**config.mk**
```make
export PLATFORM = asap7
export DESIGN_NAME = math_expression_iter
export DESIGN_NICKNAME = d
export VERILOG_FILES = /design/src/rtl/math_expression_iter.sv
export SDC_FILE = /design/constraint.sdc
export NUM_CORES = 1
export LEC_CHECK = 0
export CAP_MARGIN = 30
export CORE_AREA = 3 3 55.6 29.6
export CORNER = BC
export DETAILED_ROUTE_END_ITERATION = 8
export DIE_AREA = 0 0 58.6 32.6
export DONT_BUFFER_PORTS = 1
export PLACE_DENSITY = 0.6
export SETUP_SLACK_MARGIN = 20.0
export SLEW_MARGIN = 0
export SYNTH_ARGS = -nofsm -noshare
export SYNTH_HDL_FRONTEND = slang
export SYNTH_SLANG_ARGS = --single-unit
```
**constraint.sdc**
```tcl
# times in ps, capacitances in fF
create_clock -name clk -period 980 [get_ports clk]
set_clock_uncertainty 20 [all_clocks]
set_input_delay 49 -clock clk [delete_from_list [all_inputs] [get_ports clk]]
set_output_delay 49 -clock clk [all_outputs]
set_load 1 [all_outputs]
```
**src/rtl/math_expression_iter.sv**
```systemverilog
// Multi-cycle evaluator of N = (a - b)(1 + 3c) - 4d using a shift-add multiplier.
// Returns floor(N/2), N[0] and a signed-W overflow flag through a start/busy/valid handshake.
module math_expression_iter #(
    parameter int W = 32
) (
    input  logic                clk,
    input  logic                reset,
    input  logic                start,
    input  logic signed [W-1:0] a,
    input  logic signed [W-1:0] b,
    input  logic signed [W-1:0] c,
    input  logic signed [W-1:0] d,
    output logic                busy,
    output logic                valid,
    output logic signed [W-1:0] q,
    output logic                rmd,
    output logic                ovf
);

    localparam int PW = 2*W + 4;
    localparam int CW = $clog2(W + 2);

    typedef enum logic [1:0] {S_IDLE, S_MUL, S_FIN} state_t;

    state_t r_state, w_next;

    logic signed [W:0]   w_diff;
    logic [W:0]          w_diff_mag;
    logic signed [W+2:0] w_c_ext;
    logic signed [W+2:0] w_m;
    logic [W+2:0]        w_m_neg;
    logic [W+1:0]        w_m_mag;
    logic                w_sign;

    logic [PW-1:0]       r_mcand;
    logic [W+1:0]        r_mplier;
    logic                r_sign;
    logic signed [W-1:0] r_d;
    logic [PW-1:0]       r_acc;
    logic [CW-1:0]       r_cnt;
    logic                r_valid;
    logic signed [W-1:0] r_q;
    logic                r_rmd;
    logic                r_ovf;

    logic [PW-1:0]        w_sacc;
    logic signed [PW-1:0] w_n;
    logic signed [PW-1:0] w_half;
    logic                 w_ovf;

    // Operand preparation: exact widths so neither the difference nor 1+3c can wrap.
    assign w_diff     = {a[W-1], a} - {b[W-1], b};
    assign w_diff_mag = w_diff[W] ? -w_diff : w_diff;
    assign w_c_ext    = {{3{c[W-1]}}, c};
    assign w_m        = (w_c_ext <<< 1) + w_c_ext + {{(W+2){1'b0}}, 1'b1};
    assign w_m_neg    = -w_m;
    assign w_m_mag    = w_m[W+2] ? w_m_neg[W+1:0] : w_m[W+1:0];
    assign w_sign     = w_diff[W] ^ w_m[W+2];

    assign w_sacc = r_sign ? -r_acc : r_acc;
    assign w_n    = $signed(w_sacc) - $signed({{(W+2){r_d[W-1]}}, r_d, 2'b00});
    assign w_half = w_n >>> 1;
    // floor(N/2) fits in signed W only if everything above bit W-2 is a pure sign extension.
    assign w_ovf  = !((&w_half[PW-1:W-1]) || !(|w_half[PW-1:W-1]));

    always_ff @(posedge clk or posedge reset) begin
        if (reset) r_state <= S_IDLE;
        else       r_state <= w_next;
    end

    // NOTE: every combinational output gets a default first so no path can infer a latch.
    always_comb begin
        w_next = r_state;
        case (r_state)
            S_IDLE:  if (start) w_next = S_MUL;
            S_MUL:   if (r_cnt == CW'(W + 1)) w_next = S_FIN;
            S_FIN:   w_next = S_IDLE;
            default: w_next = S_IDLE;
        endcase
    end

    // NOTE: sequential state uses non-blocking assignments so all registers update from pre-edge values.
    always_ff @(posedge clk or posedge reset) begin
        if (reset) begin
            r_mcand  <= '0;
            r_mplier <= '0;
            r_sign   <= 1'b0;
            r_d      <= '0;
            r_acc    <= '0;
            r_cnt    <= '0;
            r_valid  <= 1'b0;
            r_q      <= '0;
            r_rmd    <= 1'b0;
            r_ovf    <= 1'b0;
        end else begin
            r_valid <= 1'b0;
            case (r_state)
                S_IDLE: begin
                    if (start) begin
                        r_mcand  <= {{(W+3){1'b0}}, w_diff_mag};
                        r_mplier <= w_m_mag;
                        r_sign   <= w_sign;
                        r_d      <= d;
                        r_acc    <= '0;
                        r_cnt    <= '0;
                    end
                end
                S_MUL: begin
                    if (r_mplier[0]) r_acc <= r_acc + r_mcand;
                    r_mcand  <= r_mcand << 1;
                    r_mplier <= r_mplier >> 1;
                    r_cnt    <= r_cnt + 1'b1;
                end
                S_FIN: begin
                    r_q     <= w_n[W:1];
                    r_rmd   <= w_n[0];
                    r_ovf   <= w_ovf;
                    r_valid <= 1'b1;
                end
                default: ;
            endcase
        end
    end

    assign busy  = (r_state != S_IDLE);
    assign valid = r_valid;
    assign q     = r_q;
    assign rmd   = r_rmd;
    assign ovf   = r_ovf;

endmodule
```
**asap7_excerpts/config.mk**
```make
# From asap7/config.mk (excerpt)
# A value set with ?= is a default, which the design's own settings replace.
export DONT_USE_CELLS          = *x1p*_ASAP7* *xp*_ASAP7*
export DONT_USE_CELLS          += SDF* ICG*
export IO_PLACER_H             ?= M4
export IO_PLACER_V             ?= M5
export PLACE_DENSITY ?= 0.60
export MIN_ROUTING_LAYER       ?= M2
export MIN_CLK_ROUTING_LAYER   ?= M4
export MAX_ROUTING_LAYER       ?= M7
```
**asap7_excerpts/tech.lef**
```lef
# From asap7/lef/asap7_tech_1x_201209.lef (excerpt)
LAYER M1
  TYPE ROUTING ;
  DIRECTION VERTICAL ;
  PITCH 0.036 ;
  WIDTH 0.018 ;
END M1
LAYER M2
  TYPE ROUTING ;
  DIRECTION HORIZONTAL ;
  WIDTH 0.018 ;
  PITCH 0.045 0.036 ;
END M2
LAYER M3
  TYPE ROUTING ;
  DIRECTION VERTICAL ;
  PITCH 0.036 ;
  WIDTH 0.018 ;
END M3
LAYER M4
  TYPE ROUTING ;
  DIRECTION HORIZONTAL ;
  PITCH 0.048 ;
  WIDTH 0.024 ;
END M4
LAYER M5
  TYPE ROUTING ;
  DIRECTION VERTICAL ;
  PITCH 0.048 ;
  WIDTH 0.024 ;
END M5
LAYER M6
  TYPE ROUTING ;
  DIRECTION HORIZONTAL ;
  PITCH 0.064 ;
  WIDTH 0.032 ;
END M6
LAYER M7
  TYPE ROUTING ;
  DIRECTION VERTICAL ;
  PITCH 0.064 ;
  WIDTH 0.032 ;
  TYPE ROUTING ;
  DIRECTION VERTICAL ;
END M7
# From asap7/lef/asap7sc7p5t_28_R_1x_220121a.lef (excerpt)
SITE asap7sc7p5t
  CLASS CORE ;
  SIZE 0.054 BY 0.270 ;
END asap7sc7p5t
```
**asap7_excerpts/setRC.tcl**
```tcl
# From asap7/setRC.tcl (excerpt)
# Resistance in kohm and capacitance in fF, per um of wire. Final timing uses extracted values instead.
set_layer_rc -layer M2 -resistance 4.62311E-02 -capacitance 1.84542E-01
set_layer_rc -layer M3 -resistance 3.63251E-02 -capacitance 1.53955E-01
set_layer_rc -layer M4 -resistance 2.03083E-02 -capacitance 1.89434E-01
set_layer_rc -layer M5 -resistance 1.93005E-02 -capacitance 1.71593E-01
set_layer_rc -layer M6 -resistance 1.18619E-02 -capacitance 1.76146E-01
set_layer_rc -layer M7 -resistance 1.25311E-02 -capacitance 1.47030E-01
set_wire_rc -signal -resistance 3.23151E-02 -capacitance 1.73323E-01
set_wire_rc -clock -resistance 5.13971E-02 -capacitance 1.44549E-01
```
**asap7_excerpts/cells.lib**
```liberty
/* An excerpt, not the whole library; the values are those that the flow read. It holds, for a
   selection of cell families, the type with the most total area after synthesis of the first run.
   It also covers part of the worst setup path after layout of the first run. Some of that path's
   arcs have their delay table, with only the index points near the path's slews and loads. Where
   several tables fit an arc's edges, the slowest sets its delay; tables that set no delay on this
   path are left out. Further tables are examples, with their first few index points only. Units and
   nominal conditions, the same in each file, are given once. Other cells, attributes and tables are
   omitted. */
/* asap7/lib/NLDM/asap7sc7p5t_AO_RVT_FF_nldm_211120.lib.gz */
library (asap7sc7p5t_AO_RVT_FF_nldm_211120) {
  delay_model : table_lookup;
  capacitive_load_unit (1,ff);
  leakage_power_unit : "1pW";
  time_unit : "1ps";
  voltage_unit : "1V";
  nom_temperature : 0;
  nom_voltage : 0.77;
  operating_conditions (PVT_0P77V_0C) {
    process : 1;
    temperature : 0;
    voltage : 0.77;
  }
  lu_table_template (delay_template_7x7_x1) {
    variable_1 : input_net_transition;
    variable_2 : total_output_net_capacitance;
  }
  cell (AO21x1_ASAP7_75t_R) {
    area : 0.08748;
    leakage_power () {
      value : 82.0151;
    }
    pin (Y) {
      direction : output;
      function : "(A1 * A2) + (B)";
    }
    pin (A1) {
      direction : input;
      capacitance : 0.620008;
    }
    pin (A2) {
      direction : input;
      capacitance : 0.634173;
    }
    pin (B) {
      direction : input;
      capacitance : 0.634463;
    }
  }
  cell (AO21x2_ASAP7_75t_R) {
    area : 0.10206;
    pin (Y) {
      direction : output;
      function : "(A1 * A2) + (B)";
      timing () {
        related_pin : "A2";
        timing_sense : positive_unate;
        timing_type : combinational;
        cell_rise (delay_template_7x7_x1) {
          index_1 ("40, 80, 160");
          index_2 ("1.44, 2.88, 5.76");
          values ( \
            "22.9414, 25.502, 29.9545", \
            "27.7747, 30.4032, 34.8592", \
            "33.9105, 36.7729, 41.346" \
          );
        }
      }
    }
    pin (A1) {
      direction : input;
      capacitance : 0.619635;
    }
    pin (A2) {
      direction : input;
      capacitance : 0.635558;
    }
    pin (B) {
      direction : input;
      capacitance : 0.635811;
    }
  }
}
/* asap7/lib/NLDM/asap7sc7p5t_SIMPLE_RVT_FF_nldm_211120.lib.gz */
library (asap7sc7p5t_SIMPLE_RVT_FF_nldm_250407) {
  lu_table_template (delay_template_7x7) {
    variable_1 : input_net_transition;
    variable_2 : total_output_net_capacitance;
  }
  power_lut_template (power_template_7x7) {
    variable_1 : input_transition_time;
    variable_2 : total_output_net_capacitance;
  }
  cell (AND4x2_ASAP7_75t_R) {
    area : 0.11664;
    pin (Y) {
      direction : output;
      function : "(A * B * C * D)";
      timing () {
        related_pin : "B";
        timing_sense : positive_unate;
        timing_type : combinational;
        cell_fall (delay_template_7x7) {
          index_1 ("10, 20");
          index_2 ("1.44, 2.88");
          values ( \
            "14.3903, 16.5106", \
            "17.5055, 19.64" \
          );
        }
      }
    }
    pin (A) {
      direction : input;
      capacitance : 0.656848;
    }
    pin (B) {
      direction : input;
      capacitance : 0.613642;
    }
    pin (C) {
      direction : input;
      capacitance : 0.611367;
    }
    pin (D) {
      direction : input;
      capacitance : 0.629098;
    }
  }
  cell (OR5x1_ASAP7_75t_R) {
    area : 0.11664;
    pin (Y) {
      direction : output;
      function : "(A) + (B) + (C) + (D) + (E)";
      timing () {
        related_pin : "E";
        timing_sense : positive_unate;
        timing_type : combinational;
        cell_fall (delay_template_7x7) {
          index_1 ("10, 20");
          index_2 ("0.72, 1.44");
          values ( \
            "32.3439, 35.5111", \
            "33.7983, 36.968" \
          );
        }
      }
    }
    pin (A) {
      direction : input;
      capacitance : 0.56734;
    }
    pin (B) {
      direction : input;
      capacitance : 0.522478;
    }
    pin (C) {
      direction : input;
      capacitance : 0.520474;
    }
    pin (D) {
      direction : input;
      capacitance : 0.52088;
    }
    pin (E) {
      direction : input;
      capacitance : 0.561649;
    }
  }
  cell (XNOR2x2_ASAP7_75t_R) {
    area : 0.16038;
    cell_leakage_power : 154.365;
    leakage_power () {
      value : 154.365;
    }
    pin (Y) {
      direction : output;
      function : "(A * B) + (!A * !B)";
      internal_power () {
        related_pin : "B";
        rise_power (power_template_7x7) {
          index_1 ("5, 10, 20");
          index_2 ("1.44, 2.88");
          values ( \
            "1.28126, 1.30148", \
            "1.26902, 1.28803", \
            "1.2616, 1.28099" \
          );
        }
      }
    }
    pin (A) {
      direction : input;
      capacitance : 1.08224;
    }
    pin (B) {
      direction : input;
      capacitance : 1.01434;
    }
  }
  cell (XOR2x1_ASAP7_75t_R) {
    area : 0.17496;
    pin (Y) {
      direction : output;
      function : "(A * !B) + (!A * B)";
      timing () {
        related_pin : "B";
        timing_sense : positive_unate;
        timing_type : combinational;
        when : "!A";
        cell_rise (delay_template_7x7) {
          index_1 ("10, 20, 40, 80");
          index_2 ("1.44, 2.88, 5.76, 11.52");
          values ( \
            "16.7074, 20.405, 27.6365, 42.0622", \
            "18.7044, 22.4823, 29.8136, 44.35", \
            "21.6052, 25.3571, 32.6195, 47.2167", \
            "25.1838, 28.9922, 36.3612, 50.9229" \
          );
        }
      }
    }
    pin (A) {
      direction : input;
      capacitance : 1.70045;
    }
    pin (B) {
      direction : input;
      capacitance : 1.69692;
    }
  }
}
/* asap7/lib/NLDM/asap7sc7p5t_SEQ_RVT_FF_nldm_220123.lib */
library (asap7sc7p5t_SEQ_RVT_FF_nldm_220123) {
  lu_table_template (delay_template_7x7) {
    variable_1 : input_net_transition;
    variable_2 : total_output_net_capacitance;
  }
  power_lut_template (passive_power_template_7x1) {
    variable_1 : input_transition_time;
  }
  cell (DFFASRHQNx1_ASAP7_75t_R) {
    area : 0.37908;
    leakage_power () {
      value : 190.671;
    }
    pin (QN) {
      direction : output;
      function : "IQN";
      timing () {
        related_pin : "CLK";
        timing_sense : non_unate;
        timing_type : rising_edge;
        cell_rise (delay_template_7x7) {
          index_1 ("10, 20");
          index_2 ("2.88, 5.76, 11.52");
          values ( \
            "47.8334, 57.5094, 74.0094", \
            "50.5411, 60.2201, 76.7139" \
          );
        }
      }
    }
    pin (CLK) {
      direction : input;
      capacitance : 0.503152;
      internal_power () {
        when : "(!D * !RESETN * !SETN * !QN)";
        rise_power (passive_power_template_7x1) {
          index_1 ("5, 10, 20");
          values ( \
            "0.3345, 0.32966, 0.324972" \
          );
        }
      }
    }
    pin (D) {
      direction : input;
      capacitance : 0.623429;
    }
    pin (RESETN) {
      direction : input;
      capacitance : 0.802909;
    }
    pin (SETN) {
      direction : input;
      capacitance : 1.16446;
    }
    ff (IQN,IQNN) {
      clear : "!SETN";
      clocked_on : "CLK";
      next_state : "!D";
      preset : "!RESETN";
    }
  }
}
```
Use of the excerpt's cells after synthesis of the first run

Instances and area:

| cell                          | number | area (um^2) |
|---|---|---|
| DFFASRHQNx1                   | 245    | 92.875 |
| XNOR2x2                       | 297    | 47.633 |
| AO21x1                        | 327    | 28.606 |
| OR5x1                         | 33     | 3.849 |
| AND4x2                        | 3      | 0.350 |
| XOR2x1                        | 2      | 0.350 |
| AO21x2                        | 1      | 0.102 |
| types not in the excerpt (48) | 2936   | 308.090 |
| all cells                     | 3844   | 481.854 |

Cell delays on the worst setup path of the routed design of the first run

With extracted wires. A load is pins plus wire; the timer also models wire resistance, so a delay can differ from the table's value at that load.

Kind: register to register
Clock arrival at the launching flip-flop: 62.9 ps

Arcs:

| cell        | pins      | edge in and out | wire delay to the input (ps) | input transition (ps) | output load (fF) | cell delay (ps) | arrival at the output (ps) |
|---|---|---|---|---|---|---|---|
| DFFASRHQNx1 | CLK to QN | rise to rise    | 0.0                          | 15.0                  | 7.69             | 63.9            | 126.9 |
| AND4x1      | A to Y    | rise to rise    | 1.0                          | 56.7                  | 30.97            | 102.1           | 230.0 |
| AND4x1      | A to Y    | rise to rise    | 18.4                         | 211.1                 | 17.84            | 88.5            | 336.8 |
| AO21x2      | A2 to Y   | rise to rise    | 4.3                          | 121.2                 | 1.73             | 31.5            | 372.6 |
| XOR2x1      | B to Y    | rise to rise    | 0.0                          | 12.0                  | 5.92             | 28.2            | 400.8 |
| XOR2x1      | B to Y    | rise to rise    | 0.7                          | 50.7                  | 5.07             | 31.6            | 433.1 |
| AND4x2      | A to Y    | rise to rise    | 0.7                          | 42.0                  | 4.79             | 39.4            | 473.2 |
| AND4x1      | A to Y    | rise to rise    | 0.6                          | 23.8                  | 1.11             | 25.0            | 498.9 |
| AOI221x1    | B1 to Y   | rise to fall    | 0.1                          | 13.0                  | 3.92             | 25.2            | 524.2 |
| AO21x1      | A2 to Y   | fall to fall    | 1.1                          | 47.2                  | 2.67             | 27.5            | 552.8 |
| AND4x2      | B to Y    | fall to fall    | 0.4                          | 17.7                  | 2.33             | 18.0            | 571.2 |
| OR3x1       | A to Y    | fall to fall    | 0.1                          | 9.3                   | 0.75             | 19.1            | 590.5 |
| OR5x1       | C to Y    | fall to fall    | 0.1                          | 8.6                   | 0.81             | 30.8            | 621.3 |
| OR5x1       | E to Y    | fall to fall    | 0.1                          | 11.6                  | 0.79             | 32.9            | 654.3 |
| OR5x1       | E to Y    | fall to fall    | 0.1                          | 11.5                  | 0.66             | 32.3            | 686.7 |
| AND2x2      | A to Y    | fall to fall    | 0.1                          | 13.3                  | 0.67             | 16.4            | 703.1 |

Arrival: 703.1 ps
Required time: 1014.5 ps
Slack: 311.4 ps

==> summary.txt, run 1 <==
Logic synthesis
  • Post-synthesis sequential area ratio: 0.193
  • Synthesized area per cell: about 0.13 sq um
  • Synth Instances: 3844
  • Yosys cell types: between 50 and 60
  • Mapped cell area: between 400 and 500 sq um
  • Flops & latches, synth: 245
  • Yosys Warn Count: 1

Floorplanning
  • Std-Cell Rows: 97
  • Die Height: roughly 33 um
  • Starting Density: 0.350
  • Die area: roughly 1900 sq um
  • I/O pin count: around 170
  • Die W: approximately 60 um
  • Core area: about 1400 sq um

Finish
  • Most frequent cells in the layout: 327 x AO21x1, 297 x XNOR2x2, 266 x OA21x2
  • Area of the multi-input gates: ~360 sq um
  • Final Util: 0.363
  • Area Overhead vs Synth: 3.70%
  • Share of layout cells above drive strength 1: 0.398
  • N_diodes: 0
  • Fin nets: 4105
  • Fillers: around 6500
  • Sequential cell area: between 90 and 100 sq um
  • Most common cell after layout, fill and taps aside: AO21x1

Critical path
  • Critical path arrival: around 700 ps
  • Slowest-stage cell, CP: AND4x1
  • Critical-path cell list: AND4x1 > AND4x1 > AO21x2 > XOR2x1 > XOR2x1 > AND4x2 > AND4x1 > AOI221x1 > AO21x1 > AND4x2 > OR3x1 > OR5x1 > OR5x1 > OR5x1 > AND2x2
  • Startpoint type of the worst setup path: flop
  • CP max FO: 29
  • Critical path class: flop to flop
  • Slowest cell delay on critical path: between 100 and 150 ps
  • Critical path endpoint category: flop
  • Worst path bufs/invs: 0
  • Crit path max-delay family: simple AND/OR/NAND/NOR gates
  • CP Data Required Time: 1015 ps

Route
  • Drt wl/cell: about 2.9 um
  • Post-route ant nets: 0
  • Total number of vias: around 37000
  • Drt pass-1 iters: 4
  • Initial drt markers: about 900
  • Vias per inst: 8.68
  • Number of remaining DRC errors: 0
  • WL final: 12300 um

Power
  • Peak supply drop: about 4.1 mV
  • Total Power: 6390 uW
  • P_leak: between 0.3 and 0.4 uW
  • Power Dens Cells: about 13000 nW/um^2

GRT
  • GRT Residual Overflow: 0
  • GR Util All Layers: 0.0731
  • First-pass GRT wire length: around 18000 um
  • Vias in the first global route: 32700
  • Largest net degree at the start of global routing: between 100 and 150

Timing
  • Total negative setup slack: 0 ps
  • Post-layout min period: around 670 ps
  • Worst Slack Setup Final: roughly 310 ps
  • Fin. max-slew vios: 0
  • Final worst-path cycle share: 0.682
  • Max frequency: 1500 MHz
  • Endpoints failing setup: 0
  • RSZ-0062 raised after global routing: no
  • Max_slew headroom: 0.0369
  • Final Hold Fails: 0
  • Worst-Margin Slew: just over 300 ps

Clock tree
  • CTS tree: built
  • CTS root buf: BUFx16f
  • CTS buffer count: 16
  • H-tree levels: 1
  • Worst-path clk slew: about 15 ps
  • Worst-case clock buffer depth: 3
  • Post-CTS setup buffers: 0
  • Clock Sinks: between 200 and 250
  • Worst-Skew Late Latency: 63 ps

Place
  • Placer Congestion: about 0.6
  • Place WS: around 330 ps
  • Detailed Place HPWL: 9610 um
  • Port Buffers: 0

Run status
  • Status: finished clean

Worst hold path
  • HP Class: primary input to asynchronous set/reset pin

Run
  • Max_cap viols: 0
## worst min-delay path, delay by kind of cell
| kind | cells | cell delay, ps |
|---|---|---|
| buf+inv | 5 | 59 |
## worst paths after layout
| kind | from | endpoint | slack [ps] | cells past startpoint |
|---|---|---|---|---|
| hold / removal | reset | r_d[1] | 2 | 5 |
| max in group asynchronous | reset | r_mplier[30] | 811 | 6 |
| setup / recovery | r_acc[0] | ovf | 311 | 15 |
| setup reg to reg | r_acc[0] | ovf | 311 | 15 |
| hold reg to reg | r_mplier[2] | r_mplier[2] | 18 | 1 |
| min in group clk | start | r_mplier[19] | 6 | 3 |
## routing by layer
layer / wire length (um) / track usage
M7: 0 / 0
M4: 1100 / 0.0154
M6: 0 / 0
M5: 590 / 0.0213
M3: 5600 / 0.139
M2: 5000 / 0.180
## flip-flops by register name, indices dropped and copies added (netlist names)
name,cells
r_mcand,68
rmd,1
r_state,2
valid,1
r_d,32
r_mplier,33
q,32
r_acc,68
r_cnt,6
ovf,1
r_sign,1
## where the power goes
group	switching, uW	internal (uW)
combinational	2350	2630
clock	159	225
sequential	441	587
## synthesized netlist by cell type (all sizes together)
library cell	n	area share
AO22	14	0.0038
NAND2	232	0.042
OA33	2	0.00061
AOI22	26	0.0079
OR3	119	0.022
OAI21	137	0.033
XNOR2	300	0.10
AND3	177	0.032
XOR2	150	0.050
AO21	328	0.060
BUF	293	0.047
NOR2	80	0.015
AOI221	9	0.0038
OA22	16	0.0048
AO221	47	0.014
MAJ	121	0.033
AO32	23	0.0056
OA221	4	0.0019
NAND3	31	0.010
AND5	38	0.0099
NOR3	31	0.010
INV	236	0.021
AND2	219	0.040
DFFASRHQN	245	0.19
OA211	71	0.017
TIEHI	1	0.000091
OR4	50	0.011
OA31	24	0.011
AO222	2	0.00073
AOI211	31	0.011
OAI22	56	0.017
OR2	146	0.027
AOI21	72	0.017
AO33	2	0.00061
AO211	21	0.010
AO31	36	0.017
AND4	142	0.030
OR5	33	0.0080
FA	5	0.0021
OA222	8	0.0029
OA21	266	0.056
## metrics by stage
stage	std cells	instance area [sq um]	hold slack (ps)
2_1_floorplan	4088	493	15.7
3_3_place_gp	4104	480	16.9
3_5_place_dp	4106	481	17.6
4_1_cts	4271	499	0.0999
5_1_grt	4272	500	0.220
6_report	4272	500	2.14
## timing repair
item | in CTS | in global routing
hold buffers | 137 | 0
hold endpoints to repair | 156 | 0
resized for setup | 0 | 0
## kinds of logic (layout without fill, tap and decap cells)
family / Yosys count / in the layout / share of synthesized area
flops: 245 / 245 / 0.193
other cells: 1 / 245 / 0.0000908
compound gates: 1195 / 1195 / 0.297
buf+inv: 529 / 420 / 0.0687
simple gates: 1298 / 1298 / 0.256
fa+ha+maj: 126 / 126 / 0.0351
xor+xnor: 450 / 450 / 0.150
## area by class of cell
cell class | count | share of cell area
timing repair buffer | 156 | 0.0254
multi-input combinational | 3069 | 0.712
sequential | 245 | 0.186
inverter | 236 | 0.0208
clock buffer | 19 | 0.0143
tie | 245 | 0.0214
tap | 293 | 0.0171
clock inverter | 9 | 0.00280
(Power assumes the default switching activity.)
==> inputs of run 2 (changes only) <==
Settings changed: PLACE_DENSITY 0.6 to 0.62.
Clock period 980 ps to 610 ps, I/O delays scaled along.
==> run 2 against run 1 <==
Effect of this change: the run now ends with hold timing unresolved; critical path depth did not move; via count rose by 1.7%; clock power rose by 67%; die area did not move; register-to-register slack got worse by 290 ps; fmax rose by 13%; utilization rose by 0.77 points; worst setup slack got worse by 290 ps; hold slack got worse by 4.2 ps; sequential cell count did not move; wire length rose by 0.57%; total power rose by 62%.
==> summary.txt, run 2 (synthesis results as in run 1) <==
Place
  • Placed Area: 485 sq um (was 481 sq um)
  • Placer Congestion: 0.596 (was 0.600)
  • Port Buffers: 0 (unchanged)
  • Detailed Place HPWL: 9730 um (was 9610 um)
  • Place WS: 38.9 ps (was 331 ps)

Clock tree
  • Clock Sinks: 245 (unchanged)
  • H-tree levels: 1 (unchanged)
  • Worst-case clock buffer depth: 3 (unchanged)
  • CTS tree: built (unchanged)
  • CTS buffer count: 16 (unchanged)
  • Post-CTS setup buffers: 0 (unchanged)
  • CTS root buf: BUFx16f (unchanged)
  • Worst-Skew Late Latency: 65 ps (was 63 ps)
  • Worst-path clk slew: 19 ps (was 15 ps)

GRT
  • Largest net degree at the start of global routing: 125 (was 101)
  • Vias in the first global route: 32900 (was 32700)
  • GR Util All Layers: 0.0737 (was 0.0731)
  • First-pass GRT wire length: 18500 um (was 18300 um)
  • GRT Residual Overflow: 0 (unchanged)

Timing
  • WHS: -2.02 ps (was 2.14 ps)
  • Final worst-path cycle share: 0.966 (was 0.682)
  • Endpoints failing setup: 0 (unchanged)
  • Worst-Margin Slew: 283 ps (was 308 ps)
  • RSZ-0062 raised after global routing: no (unchanged)
  • Worst Slack Setup Final: 20.5 ps (was 311 ps)
  • Max frequency: 1700 MHz (was 1500 MHz)
  • Final Hold Fails: 2 (was 0)
  • Fin. max-slew vios: 0 (unchanged)
  • Max_slew headroom: 0.116 (was 0.0369)
  • Total negative setup slack: 0 ps (unchanged)
  • Post-layout min period: 590 ps (was 669 ps)

Floorplanning
  • Core area: 1380 sq um (unchanged)
  • Die Height: 32.6 um (unchanged)
  • Std-Cell Rows: 97 (unchanged)
  • I/O pin count: 167 (unchanged)
  • Starting Density: 0.350 (unchanged)
  • Die W: 58.6 um (unchanged)
  • Die area: 1910 sq um (unchanged)

Run status
  • Violated checks: hold timing
  • Status: finished with violations (was finished clean)

Power
  • Peak supply drop: 6.08 mV (was 4.12 mV)
  • P_leak: 0.316 uW (was 0.308 uW)
  • Power Dens Cells: 20400 nW/um^2 (was 12800 nW/um^2)

Critical path
  • Slowest-stage cell, CP: DFFASRHQNx1 (was AND4x1)
  • Critical-path cell list: BUFx6f > BUFx16f > OR3x1 > OA211x2 > OA211x2 > NAND3x1 > AOI211x1 > OA211x2 > AO221x1 > AOI21x1 > XNOR2x2 > OR5x1 > OR5x1 > OR5x1 > AND2x2 (was AND4x1 > AND4x1 > AO21x2 > XOR2x1 > XOR2x1 > AND4x2 > AND4x1 > AOI221x1 > AO21x1 > AND4x2 > OR3x1 > OR5x1 > OR5x1 > OR5x1 > AND2x2)
  • CP Data Required Time: 645 ps (was 1015 ps)
  • Reg2Reg Depth: 15 (unchanged)
  • Slowest cell delay on critical path: 57 ps (was 102 ps)
  • RR Startpoint: r_sign (was r_acc[0])
  • Worst r2r dst: ovf (unchanged)
  • Critical path arrival: 624 ps (was 703 ps)
  • Startpoint type of the worst setup path: flop (unchanged)
  • Critical path class: flop to flop (unchanged)
  • Critical path endpoint category: flop (unchanged)
  • Reg-to-reg slack, setup: 20 ps (was 311 ps)
  • CP max FO: 81 (was 29)

Finish
  • Most frequent cells in the layout: 327 x AO21x1, 297 x XNOR2x2, 266 x OA21x2 (unchanged)
  • N_diodes: 0 (unchanged)
  • Fin nets: 4244 (was 4105)
  • Largest regs: r_acc (68), r_mcand (68), r_mplier (33) (unchanged)
  • Area Overhead vs Synth: 5.91% (was 3.70%)
  • Post-route cell area: 510 sq um (was 500 sq um)
  • Share of layout cells above drive strength 1: 0.418 (was 0.398)
  • Most common cell after layout, fill and taps aside: AO21x1 (unchanged)

Worst hold path
  • HP Class: primary input to flop (was primary input to asynchronous set/reset pin)
  • Worst Hold Depth: 3
  • Worst hold path endpoint: r_mcand[22]
  • HP Start: start

Route
  • Total number of vias: 37700 (was 37100)
  • Post-route ant nets: 0 (unchanged)
  • Drt wl/cell: 2.80 um (was 2.88 um)
  • Initial drt markers: 902 (was 886)
  • Drt pass-1 iters: 4 (unchanged)
  • WL final: 12400 um (was 12300 um)
  • Number of remaining DRC errors: 0 (unchanged)
  • Vias per inst: 8.55 (was 8.68)

Run
  • Max_cap viols: 0 (unchanged)
-- run 2: changes by cell type in the layout (fill, tap and decap cells not counted), moves of 2 or more --
| cell | delta |
|---|---|
| BUFx2 | +90 |
| BUFx3 | +50 |
| BUFx12 | +2 |
| BUFx16f | -2 |
| BUFx8 | +2 |
-- run 2: worst max-delay path, delay by kind of cell, from the launching register on --
family | cells | cell delay [ps]
AO/OA/AOI/OAI | 6 | 182
AND/OR/NAND/NOR | 6 | 171
buffers and inverters | 2 | 62
flip-flops | 1 | 57
XOR/XNOR | 1 | 28
-- run 2: metrics by stage --
stage               total power (uW)  instances  utilization
floorplan                       8820       4088            -
global placement                9470       4154        0.352
detailed placement              9530       4154        0.352
CTS                            10300       4409        0.371
global route                   10700       4411        0.371
finish                         10400       4411        0.371
-- run 2: timing repair --
item	CTS	global route
endpoints found under the hold margin	134	1
setup endpoints to repair	0	1
gates resized for setup	0	1
hold buffers	227	1
-- run 2: cell type report --
| class | count | area (sq um) |
|---|---|---|
| Tap cell | 293 | 8.54 |
| Inverter | 236 | 10.4 |
| Tie cell | 245 | 10.7 |
| Timing Repair Buffer | 295 | 23.1 |
| Fill cell | 6489 | 866 |
| Clock inverter | 6 | 0.860 |
| Multi-Input combinational cell | 3069 | 356 |
| Clock buffer | 22 | 7.87 |
| Sequential cell | 245 | 92.9 |
-- run 2: metal layers --
metal / part of all wire / vias to the layer above / wire [um] / GRT usage
M1: - / 14100 / - / -
M2: 0.40 / 21200 / 4970 / 0.183
M3: 0.46 / 2162 / 5700 / 0.141
M4: 0.094 / 231 / 1170 / 0.0146
M5: 0.043 / 0 / 526 / 0.0189
M6: 0 / 0 / 0 / 0
M7: 0 / - / 0 / 0
-- run 2: worst max-delay path by stage --
stage / start / end / slack, ps / depth (start not counted)
after floorplan: reset / ovf / 94 / 1
after global placement: r_sign / ovf / 47 / 16
after detailed placement: r_sign / ovf / 39 / 16
after CTS: r_sign / ovf / 32 / 16
after global routing: r_sign / ovf / 24 / 17
final: r_sign / ovf / 20 / 15
-- run 2: report_power, final --
part | switching, uW | leakage [uW] | internal (uW)
combinational | 3950 | 0.280 | 4300
clock | 250 | 0.00863 | 392
sequential | 566 | 0.0276 | 941
total | 4760 | 0.316 | 5630
